$ cat src/rtl/clk_div_pkg.sv
// rtl/clk_div_pkg.sv - shared constants and helpers for the programmable clock divider
package clk_div_pkg;

    localparam int MIN_DIV_RATIO = 2;
    localparam int DEFAULT_WIDTH = 8;

    // Number of whole source cycles the posedge phase flop stays high for ratio n.
    function automatic int unsigned half_ratio(input int unsigned n);
        return n >> 1;
    endfunction

endpackage

$ cat src/rtl/clk_div_phase_gen.sv
// rtl/clk_div_phase_gen.sv - negedge phase flop, odd/even combine and bypass output mux
module clk_div_phase_gen (
    input  logic clk,
    input  logic rst_n,
    input  logic q_pos,
    input  logic odd,
    input  logic bypass,
    output logic div_clk
);

    logic q_neg;

    always_ff @(negedge clk or negedge rst_n) begin
        if (!rst_n) begin
            q_neg <= 1'b0;
        end else begin
            q_neg <= q_pos;
        end
    end

    // Odd ratios stretch the high phase by half a source cycle via the negedge copy.
    assign div_clk = bypass ? clk : (odd ? (q_pos | q_neg) : q_pos);

endmodule

$ cat src/rtl/clk_div_prog.sv
// rtl/clk_div_prog.sv - runtime-programmable 50% duty integer clock divider
module clk_div_prog
    import clk_div_pkg::*;
#(
    parameter int WIDTH = DEFAULT_WIDTH
) (
    input  logic             i_clk,
    input  logic             i_rst_n,
    input  logic             i_clk_en,
    input  logic [WIDTH-1:0] i_div_ratio,
    output logic             o_div_clk,
    output logic             o_ratio_upd
);

    logic [WIDTH-1:0] r_ratio;
    logic [WIDTH-1:0] cnt;
    logic [WIDTH-1:0] next_ratio;
    logic [WIDTH-1:0] next_cnt;
    logic             r_en;
    logic             next_en;
    logic             bypass;
    logic             boundary;
    logic             q_pos;

    assign bypass   = !r_en || (r_ratio < WIDTH'(MIN_DIV_RATIO));
    assign boundary = bypass || (cnt == (r_ratio - WIDTH'(1)));

    // Settings are only sampled at period boundaries so the output never glitches.
    always_comb begin
        next_ratio = r_ratio;
        next_en    = r_en;
        next_cnt   = cnt + WIDTH'(1);
        if (boundary) begin
            next_ratio = i_div_ratio;
            next_en    = i_clk_en;
            next_cnt   = '0;
        end
    end

    always_ff @(posedge i_clk or negedge i_rst_n) begin
        if (!i_rst_n) begin
            r_ratio     <= '0;
            r_en        <= 1'b0;
            cnt         <= '0;
            q_pos       <= 1'b0;
            o_ratio_upd <= 1'b0;
        end else begin
            r_ratio     <= next_ratio;
            r_en        <= next_en;
            cnt         <= next_cnt;
            q_pos       <= (next_cnt < WIDTH'(half_ratio(32'(next_ratio))));
            o_ratio_upd <= boundary && ({i_clk_en, i_div_ratio} != {r_en, r_ratio});
        end
    end

    clk_div_phase_gen u_phase_gen (
        .clk     (i_clk),
        .rst_n   (i_rst_n),
        .q_pos   (q_pos),
        .odd     (r_ratio[0]),
        .bypass  (bypass),
        .div_clk (o_div_clk)
    );

endmodule

$ cat config.mk
export PLATFORM = asap7
export DESIGN_NAME = clk_div_prog
export DESIGN_NICKNAME = d
export VERILOG_FILES = /design/src/rtl/clk_div_pkg.sv /design/src/rtl/clk_div_phase_gen.sv /design/src/rtl/clk_div_prog.sv
export SDC_FILE = /design/constraint.sdc
export NUM_CORES = 1
export LEC_CHECK = 0
export ABC_AREA = 1
export BUFFER_PORTS_ARGS = -buffer_cell BUFx2_ASAP7_75t_R
export CAP_MARGIN = 20
export CORE_MARGIN = 2
export CORE_UTILIZATION = 61
export CORNER = WC
export DETAILED_ROUTE_END_ITERATION = 6
export MAX_ROUTING_LAYER = M5
export PLACE_DENSITY_LB_ADDON = 0.05
export RECOVER_POWER = 100
export SLEW_MARGIN = 0
export SYNTH_ARGS = -nofsm -noshare
export SYNTH_HDL_FRONTEND = slang
export SYNTH_SLANG_ARGS = --single-unit
$ cat constraint.sdc
# times in ps, capacitances in fF
create_clock -name i_clk -period 730 [get_ports i_clk]
set_input_delay 36.5 -clock i_clk [delete_from_list [all_inputs] [get_ports i_clk]]
set_output_delay 36.5 -clock i_clk [all_outputs]
set_load 2 [all_outputs]
==> metrics.md, run 1 <==
| Metric | Value |
|---|---|
| Adder-Cell Fraction of Synth Area | 0% |
| Largest net degree at the start of global routing | 27 |
| Worst Path Max Fanout | 1 |
| Startpoint Class | flop |
| First-pass GRT wire length | 764 µm |
| Initial DRC Count | 19 |
| Vias post-DR | 1836 |
| Layout area overhead | 15.8% |
| Top post-synthesis cells by area | DFFASRHQNx1, NOR2x1, NAND2x1, OAI21x1, XOR2x2 |
| Post-synthesis simple-gate area fraction | 31.0% |
| Die H | 10.6 µm |
| Fin Setup TNS | 0 ps |
| Post-cts resize count | 0 |
| Via density | 5.92 |
| Worst IR Drop VDD | 0.00305 V |
| Fin nets | 276 |
| Die width | 10.6 µm |
| WP buf/inv | 1 |
| Critical path required time | 694 ps |
| Final period utilization | 96.1% |
| Number of port buffers | 12 |
| Outcome | complete, no violations |
| Final weighted congestion of routability-driven global placement | 0.593 |
| Main combinational cell family by area after synthesis | simple AND/OR/NAND/NOR gates |
| Post-detail-place hpwl | 368 µm |
| Worst EP arrival | 665 ps |
| Cell area after synthesis | 26.4 µm² |
| Hold crit path type | primary input to asynchronous set/reset pin |
| Worst slew pin tran | 174 ps |
| Rows | 23 |
| Share of layout cells above drive strength 1 | 30.7% |
| Leak | 284 nW |
| Register-to-register setup slack | 33 ps |
| Count leader, synth | INVx1 |
| Setup Viol. Count Final | 0 |
| Cell Count, Final, Fillers Out | 310 |
| Slowest cell on crit path | DFFASRHQNx1 |
| Ports | 13 |
| Post-synthesis async set-or-reset flop share | 100% |
| CTS Hold Bufs | 20 |
| Total wire length | 463 µm |
| Setup crit end kind | output pin |
| Total of max-cap violations | 0 |
| GRT Total Usage | 6.89% |
| CORE AREA | 40.2 µm² |
| Setup ws final | 28.8 ps |
| TritonCTS clock tree | built |
| Critical path origin | u_phase_gen.q_neg$_DFF_NN0_ |
| Post-synthesis register bit count | 20 |
| Cell Chain, Critical Path | OAI21x1 > AO21x1 > BUFx2 |
| Die area | 112 µm² |
| Crit Path Category | flop to output pin |
| # Post-CTS Setup Buffers | 0 |
| Routed WL per cell | 1.49 µm |
| Iteration count of the initial detailed-routing pass | 4 |
| RR Startpoint | r_ratio[0]$_DFFE_PN0P_ |
| ANT nets after route | 0 |
| Synthesis warning total | 1 |
| Post-synth top area cell | DFFASRHQNx1 |
| Max Freq | 1430 MHz |
| Initial Utilization | 65.7% |
| Inst Count DP | 283 |
| Tmin final | 701 ps |
| Yosys top cell area share | 28.7% |
| Main synth FF type | DFFASRHQNx1 |
| Grt total ovfl | 0 |
| Post-synth top cells | INVx1, NOR2x1, NAND2x1 |
| Overall Power | 0.247 mW |
| Pre-CTS setup slack | 87.6 ps |
| Vias in the first global route | 1764 |
| Clock latency on the worst-skew pair | 109 ps |
| CP top delay family | flip-flops |
| Seq/Total Area, Yosys | 28.7% |
| XOR/XNOR share of the synthesized area | 11.6% |
| Compound-cell area share of the yosys netlist | 19.3% |
| Post-Syn Area per Cell | 0.124 µm² |
| Post-Syn Instances | 214 |
| Final Hold Viols | 0 |
| Skew final | 22.2 ps |
| CP peak stage delay | 92 ps |
| # DRC | 0 |
| Post-synthesis cell type count | 29 |
| PwrDens | 8070 nW/µm² |
| Clock-pin slew on the worst setup and hold paths | 53 ps |
| RSZ-0062 raised after global routing | false |
| Slew Limit Fails | 0 |
| Antenna fix cells | 0 |
| Max_slew headroom | 45.5% |
-- worst paths after layout --
kind | to | cells past startpoint
worst max-delay path | o_div_clk | 3
worst min-delay path | r_ratio[3]$_DFF_PN0_ | 3
worst max register to register | q_pos$_DFF_PN0_ | 13
worst min register to register | cnt[7]$_DFF_PN0_ | 2
max in group asynchronous | u_phase_gen.q_neg$_DFF_NN0_ | 2
min in group i_clk | r_ratio[2]$_DFF_PN0_ | 4
-- state kept, by name (all words and copies together), names as in the netlist --
signal	cells
o_ratio_upd	1
r_en	1
u_phase_gen.q_neg	1
q_pos	1
r_ratio	8
cnt	8
-- worst reg2reg max path, stage delays in order (launching register included) --
cell and delay (ps):
DFFASRHQNx1 157, NAND2x2 59, NOR2x2 41, NAND2x1 48, XOR2x2 54, AOI21x1 22, NAND2x1 17, OAI21x1 19
BUFx2 93, AND2x2 67, OAI21x1 17, NAND2x1 32, NOR2x1 26, AOI21x1 19
-- where the power goes --
group | internal (mW) | leakage, nW | total [mW] | switching [mW]
Clock | 0.00940 | 11.7 | 0.0197 | 0.0103
Combinational | 0.0752 | 226 | 0.168 | 0.0923
Sequential | 0.0392 | 46.4 | 0.0596 | 0.0204
Total | 0.124 | 284 | 0.247 | 0.123
-- logic make-up after synthesis --
group	count (synthesis)
other	1
flip-flops	20
buffers and inverters	44
AND/OR/NAND/NOR	85
XOR/XNOR	19
AO/OA/AOI/OAI	45
-- layout make-up --
cell class	count	area (µm²)
Timing Repair Buffer	33	2.41
Clock buffer	8	0.583
Tap cell	46	1.34
Fill cell	208	9.61
Multi-Input combinational cell	149	16.3
Tie cell	20	0.875
Inverter	33	1.49
Clock inverter	1	0.0437
Sequential cell	20	7.58
-- stage by stage --
stage | util (%) | cell area [µm²] | hold WS, ps
after CTS | 76.3 | 30.7 | 2.49
final | 76.1 | 30.6 | 2.49
after floorplan | - | 27.3 | 8.25
after global placement | 71.4 | 28.8 | 62.8
after detailed placement | 71.4 | 28.8 | 64.1
after global routing | 76.1 | 30.6 | 5.40
-- layer usage --
| metal | routed length [µm] | part of all wire (%) | global-route usage (%) |
|---|---|---|---|
| M2 | 164 | 35 | 10.9 |
| M3 | 230 | 50 | 10.8 |
| M4 | 55 | 12 | 2.30 |
| M5 | 13 | 2.8 | 1.67 |
| M6 | 0 | 0 | - |
| M7 | 0 | 0 | - |
-- cell usage in the layout, fill, tap and decap left out, drive strengths merged --
master,instances
INV,34
BUF,41
OAI22,3
AND2,14
TIEHI,20
AO21,10
AOI21,12
NOR3,4
NAND2,27
OR3,5
NOR2,30
OAI21,16
AO22,1
DFFASRHQN,20
OR2,1
XNOR2,8
OR5,1
AO221,1
XOR2,11
OA21,1
NAND3,3
AOI22,1
Note: power is estimated with default switching activity, not from simulation.
==> run 2, diff against run 1 <==
Settings changed: ABC_AREA 1 to 0, CORE_UTILIZATION 61 to 60, REMOVE_ABC_BUFFERS set to 1.
==> run 2 against run 1 <==
  * Via count down 19%
  * Synthesized area down 19%
  * Power down 23%
  * Combinational power down 35%
  * Largest cell class unchanged
  * Worst setup slack worse by 13 ps
  * Sequential power up 3.4%
  * Flip-flop and latch count unchanged
  * Final cell count down 23%
  * Critical path depth up 1
  * Register-to-register slack better by 82 ps
  * Global-route usage up 0.063 points
  * Worst hold slack better by 18 ps
==> metrics.md, run 2 <==
| Metric | Value |
|---|---|
| Outcome | complete, no violations (unchanged) |
| # Post-CTS Setup Buffers | 0 (unchanged) |
| Layout area overhead | 19.6% (was 15.8%) |
| Max_slew headroom | 49.3% (was 45.5%) |
| Fin nets | 210 (was 276) |
| Cell area after synthesis | 21.4 µm² (was 26.4 µm²) |
| Worst slew pin tran | 162 ps (was 174 ps) |
| Post-layout util | 76.6% (was 76.1%) |
| Post-detail-place hpwl | 298 µm (was 368 µm) |
| CP top delay family | flip-flops (unchanged) |
| Total of max-cap violations | 0 (unchanged) |
| Main synth FF type | DFFASRHQNx1 (unchanged) |
| Grt total ovfl | 0 (unchanged) |
| TritonCTS clock tree | built (unchanged) |
| Total wire length | 414 µm (was 463 µm) |
| Worst EP arrival | 678 ps (was 665 ps) |
| ANT nets after route | 0 (unchanged) |
| Post-synth top cells | DFFASRHQNx1, XOR2x2, AND2x2, INVx1, OA21x2 (was INVx1, NOR2x1, NAND2x1) |
| Vias in the first global route | 1396 (was 1764) |
| Worst Path Max Fanout | 1 (unchanged) |
| Antenna fix cells | 0 (unchanged) |
| Post-synth top area cell | DFFASRHQNx1 (unchanged) |
| Cell Chain, Critical Path | OA21x2 > NOR2x1 > AO21x1 > BUFx3 (was OAI21x1 > AO21x1 > BUFx2) |
| Yosys top cell area share | 35.4% (was 28.7%) |
| # DRC | 0 (unchanged) |
| Count leader, synth | DFFASRHQNx1 (was INVx1) |
| Rows | 21 (was 23) |
| Share of layout cells above drive strength 1 | 46.5% (was 30.7%) |
| Worst IR Drop VDD | 0.00425 V (was 0.00305 V) |
| Hold WS | 20.2 ps (was 2.49 ps) |
| Critical path required time | 694 ps (about the same) |
| Setup Viol. Count Final | 0 (unchanged) |
| Skew final | 21.6 ps (was 22.2 ps) |
| Final Hold Viols | 0 (unchanged) |
| Iteration count of the initial detailed-routing pass | 4 (unchanged) |
| Post-synthesis cell type count | 36 (was 29) |
| Setup crit end kind | output pin (unchanged) |
| Vias post-DR | 1486 (was 1836) |
| Leak | 232 nW (was 284 nW) |
| Final weighted congestion of routability-driven global placement | 0.528 (was 0.593) |
| Initial DRC Count | 30 (was 19) |
| Slowest cell on crit path | DFFASRHQNx1 (unchanged) |
| Die H | 9.97 µm (was 10.6 µm) |
| Fin Setup TNS | 0 ps (unchanged) |
| Crit Path Category | flop to output pin (unchanged) |
| GRT Total Usage | 6.95% (was 6.89%) |
| Post-synthesis register bit count | 20 (unchanged) |
| Slew Limit Fails | 0 (unchanged) |
| Via density | 6.19 (was 5.92) |
| Seq/Total Area, Yosys | 35.4% (was 28.7%) |
| Die width | 9.97 µm (was 10.6 µm) |
| PwrDens | 7420 nW/µm² (was 8070 nW/µm²) |
| Hold crit path type | primary input to flop (was primary input to asynchronous set/reset pin) |
| Commonest non-fill, non-tap cell in the layout | BUFx2 (unchanged) |
| Number of port buffers | 12 (unchanged) |
| Biggest regs | cnt x8, r_ratio x8 (unchanged) |
| Die area | 99.4 µm² (was 112 µm²) |
| Post-synthesis async set-or-reset flop share | 100% (unchanged) |
| First-pass GRT wire length | 654 µm (was 764 µm) |
| CP peak stage delay | 85 ps (was 92 ps) |
| Post-Syn Area per Cell | 0.145 µm² (was 0.124 µm²) |
| WP buf/inv | 1 (unchanged) |
| Synthesis warning total | 1 (unchanged) |
| Startpoint Class | flop (unchanged) |
| Ports | 13 (unchanged) |
| Initial Utilization | 64.1% (was 65.7%) |
| RSZ-0062 raised after global routing | false (unchanged) |
| Largest net degree at the start of global routing | 27 (unchanged) |
| Commonest non-fill, non-tap cells in the layout | BUFx2, DFFASRHQNx1, TIEHIx1 (was BUFx2, INVx1, NOR2x1) |
| Routed WL per cell | 1.73 µm (was 1.49 µm) |
| Post-Syn Instances | 148 (was 214) |
| Clock-pin slew on the worst setup and hold paths | 54 ps (was 53 ps) |
| Filler cells | 178 (was 208) |
| Top post-synthesis cells by area | DFFASRHQNx1, XOR2x2, AND2x2, OA21x2, XNOR2x2 (was DFFASRHQNx1, NOR2x1, NAND2x1, OAI21x1, XOR2x2) |
| CORE AREA | 33.4 µm² (was 40.2 µm²) |
| Clock latency on the worst-skew pair | 109 ps (about the same) |
[run 2: repair_timing]
action | 4_1_cts | 5_1_grt
resized for setup | 0 | 1
setup endpoints to repair | 0 | 1
hold endpoints to repair | 28 | 13
hold buffers | 20 | 1
[run 2: per-layer routing]
layer	up-vias	wire length, µm	track usage (%)
M4	14	45	2.36
M7	-	0	-
M2	816	157	11.2
M5	0	15	2.44
M3	75	196	10.2
M1	581	-	-
M6	0	0	-
[run 2: where the power goes]
part           internal [mW]  total (mW)  switching [mW]
clock                0.00890      0.0190          0.0101
sequential            0.0409      0.0616          0.0206
combinational         0.0652       0.109          0.0438
total                  0.115       0.190          0.0745
[run 2: path summary, 6_finish.rpt]
kind,start,to,slack [ps],cells after the start
worst max-delay path,u_phase_gen.q_neg$_DFF_NN0_,o_div_clk,16,4
worst min-delay path,i_div_ratio[0],r_ratio[0]$_DFFE_PN0P_,20,4
worst max register to register,r_ratio[1]$_DFF_PN0_,q_pos$_DFF_PN0_,115,7
worst min register to register,r_ratio[5]$_DFF_PN0_,r_ratio[5]$_DFF_PN0_,138,2
max in group asynchronous,i_rst_n,u_phase_gen.q_neg$_DFF_NN0_,393,3
min in group asynchronous,i_rst_n,cnt[1]$_DFF_PN0_,23,4
[run 2: final cells by class]
class / instances / area, µm² / share of cell area [%]
Clock buffer: 8 / 0.598 / 2.34
Timing Repair Buffer: 33 / 2.41 / 9.41
Clock inverter: 1 / 0.0437 / 0.171
Tap cell: 42 / 1.22 / 4.79
Multi-Input combinational cell: 105 / 12.4 / 48.3
Tie cell: 20 / 0.875 / 3.42
Sequential cell: 20 / 7.58 / 29.6
Inverter: 11 / 0.481 / 1.88
[run 2: worst reg2reg max path, stage by stage, from the launching register on]
cell and delay, ps:
DFFASRHQNx1 149, AND5x1 81, XNOR2x2 56, OR5x1 80, OA31x2 89, AND2x2 71
AOI221x1 26, AO211x2 44
[run 2: through the flow]
stage / total power, mW / setup WS (ps) / cells / cell area (µm²)
finish: 0.190 / 15.6 / 240 / 25.6
global route: 0.197 / 2.54 / 240 / 25.6
CTS: 0.189 / 10.8 / 239 / 25.5
detailed placement: 0.172 / 125 / 212 / 23.5
global placement: 0.169 / 133 / 212 / 23.5
floorplan: 0.157 / 152 / 157 / 21.3
[run 2: cells by family (layout without fill, tap and decap cells)]
group                      count (synthesis)  count (layout)  share of synthesized area, %
xor gates and xnor gates                  22              22                          16.6
other                                      1              20                         0.204
AOI/OAI and AO/OA                         35              35                          19.7
buffers and inverters                     22              53                          6.54
adders and majority gates                  1               1                         0.613
DFF                                       20              20                          35.4
and+or+nand+nor                           47              47                          20.9
==> run 3, diff against run 2 <==
Settings changed: CORE_MARGIN 2 to not set.
==> run 3 against run 2 <==
  * Final cell count did not move
  * Worst hold slack worse by 2.2 ps
  * Via count grew 0.47%
  * Register-to-register slack got worse by 5 ps
  * Die area down 36%
  * First-iteration DRC count is 60% higher
  * Critical path depth stayed put
  * Critical endpoint unchanged
==> metrics.md, run 3 (synthesized netlist as in run 2, its figures left out) <==
| Metric | Value |
|---|---|
| Die width | 7.97 µm (was 9.97 µm) |
| Die H | 7.97 µm (was 9.97 µm) |
| Vias in the first global route | 1490 (was 1396) |
| ANT nets after route | 0 (unchanged) |
| Commonest non-fill, non-tap cell in the layout | BUFx2 (unchanged) |
| Initial DRC Count | 48 (was 30) |
| CORE AREA | 33.7 µm² (was 33.4 µm²) |
| Fin nets | 210 (unchanged) |
| Total of max-cap violations | 0 (unchanged) |
| Setup crit end kind | output pin (unchanged) |
| Number of port buffers | 12 (unchanged) |
| Worst Path Max Fanout | 1 (unchanged) |
| Biggest regs | cnt x8, r_ratio x8 (unchanged) |
| First-pass GRT wire length | 648 µm (was 654 µm) |
| Register-to-register setup slack | 110 ps (was 115 ps) |
| Outcome | complete, no violations (unchanged) |
| Rows | 21 (unchanged) |
| Crit Path Category | flop to output pin (unchanged) |
| Final Hold Viols | 0 (unchanged) |
| Detail Route M4 WL | 32 µm (was 45 µm) |
| Depth of the worst register-to-register path | 7 (unchanged) |
| Worst reg2reg endpoint | q_pos$_DFF_PN0_ (unchanged) |
| Commonest non-fill, non-tap cells in the layout | BUFx2, DFFASRHQNx1, TIEHIx1 (unchanged) |
| M3 routed WL | 193 µm (was 196 µm) |
| Critical path origin | u_phase_gen.q_neg$_DFF_NN0_ (unchanged) |
| Clock latency on the worst-skew pair | 110 ps (was 109 ps) |
| M2 WL | 142 µm (was 157 µm) |
| Largest net degree at the start of global routing | 27 (unchanged) |
| Leak | 232 nW (unchanged) |
| Clock-pin slew on the worst setup and hold paths | 57 ps (was 54 ps) |
| Max_slew headroom | 51.2% (was 49.3%) |
| Inst Count DP | 212 (unchanged) |
| Share of layout cells above drive strength 1 | 46.5% (unchanged) |
| Skew final | 22.8 ps (was 21.6 ps) |
| CP endpoint | o_div_clk (unchanged) |
| Cell Count, Final, Fillers Out | 240 (unchanged) |
| Layout area overhead | 19.6% (unchanged) |
| Total wire length | 380 µm (was 414 µm) |
| Worst slew pin tran | 156 ps (was 162 ps) |
| Ports | 13 (unchanged) |
| Final weighted congestion of routability-driven global placement | 0.520 (was 0.528) |
| PwrDens | 7420 nW/µm² (about the same) |
| Antenna fix cells | 0 (unchanged) |
| # DRC | 0 (unchanged) |
| Grt total ovfl | 0 (unchanged) |
| TritonCTS clock tree | built (unchanged) |
| Via density | 6.22 (was 6.19) |
| Worst IR Drop VDD | 0.00204 V (was 0.00425 V) |
| GRT Total Usage | 11.2% (was 6.95%) |
| Slew Limit Fails | 0 (unchanged) |
| Iteration count of the initial detailed-routing pass | 3 (was 4) |
| Overall Power | 0.190 mW (about the same) |
| Worst EP arrival | 681 ps (was 678 ps) |
| Vias post-DR | 1493 (was 1486) |
| Startpoint Class | flop (unchanged) |
| Routed WL per cell | 1.58 µm (was 1.73 µm) |
| Setup Viol. Count Final | 0 (unchanged) |
| RSZ-0062 raised after global routing | true (was false) |
| # Post-CTS Setup Buffers | 0 (unchanged) |
| Initial Utilization | 63.5% (was 64.1%) |
| RR Startpoint | r_ratio[1]$_DFF_PN0_ (unchanged) |
| Die area | 63.5 µm² (was 99.4 µm²) |
| Critical path required time | 694 ps (about the same) |
| Hold crit path type | primary input to flop (unchanged) |
| Post-detail-place hpwl | 282 µm (was 298 µm) |
[run 3: cell type report]
class / count / area (µm²)
repair buffers: 33 / 2.41
tie cells: 20 / 0.875
inverters: 11 / 0.481
clock inverters: 1 / 0.0437
well taps: 42 / 1.22
fillers: 177 / 8.11
clock buffers: 8 / 0.598
multi-input cells: 105 / 12.4
flip-flops and latches: 20 / 7.58
[run 3: per-stage QoR]
step	hold slack, ps	setup WS [ps]	util [%]	area, µm²	TNS (ps)
after floorplan	8.25	152	-	21.3	0
after global placement	64.9	131	69.8	23.5	0
after detailed placement	65.6	120	69.8	23.5	0
after CTS	18.0	7.75	75.9	25.6	0
after global routing	14.2	-1.41	75.9	25.6	-1.41
final	18.0	12.7	75.9	25.6	0
[run 3: how the worst min path moves through the flow]
| stage | startpoint | end | slack, ps | depth (start not counted) |
|---|---|---|---|---|
| 2_1_floorplan | i_rst_n | cnt[0]$_DFF_PN0_ | 8 | 0 |
| 3_3_place_gp | i_rst_n | cnt[1]$_DFF_PN0_ | 65 | 1 |
| 3_5_place_dp | i_rst_n | cnt[1]$_DFF_PN0_ | 66 | 1 |
| 4_1_cts | i_div_ratio[0] | r_ratio[0]$_DFFE_PN0P_ | 18 | 4 |
| 5_1_grt | i_div_ratio[0] | r_ratio[0]$_DFFE_PN0P_ | 14 | 4 |
| 6_report | i_div_ratio[0] | r_ratio[0]$_DFFE_PN0P_ | 18 | 4 |
[run 3: critical path, stage by stage (launching register included)]
cell and delay [ps]:
DFFASRHQNx1 86, OA21x2 43, NOR2x1 15, AO21x1 24, BUFx3 28
[run 3: layer usage]
metal	part of all wire, %	vias up	GRT usage [%]
M5	3.2	0	3.38
M7	0	-	-
M2	37	826	17.7
M1	-	582	-
M6	0	0	-
M3	51	73	17.9
M4	8.4	12	3.01
[run 3: where the power goes]
part	total [mW]	internal (mW)	leakage [nW]	switching, mW
registers	0.0613	0.0409	48.6	0.0203
logic	0.109	0.0652	174	0.0440
clock network	0.0191	0.00890	9.76	0.0101
total	0.190	0.115	232	0.0745
[run 3: what timing repair did]
action	4_1_cts	5_1_grt
resized for setup	0	1
hold buffers	21	0
endpoints found under the setup margin	0	1
hold endpoints to repair	29	0
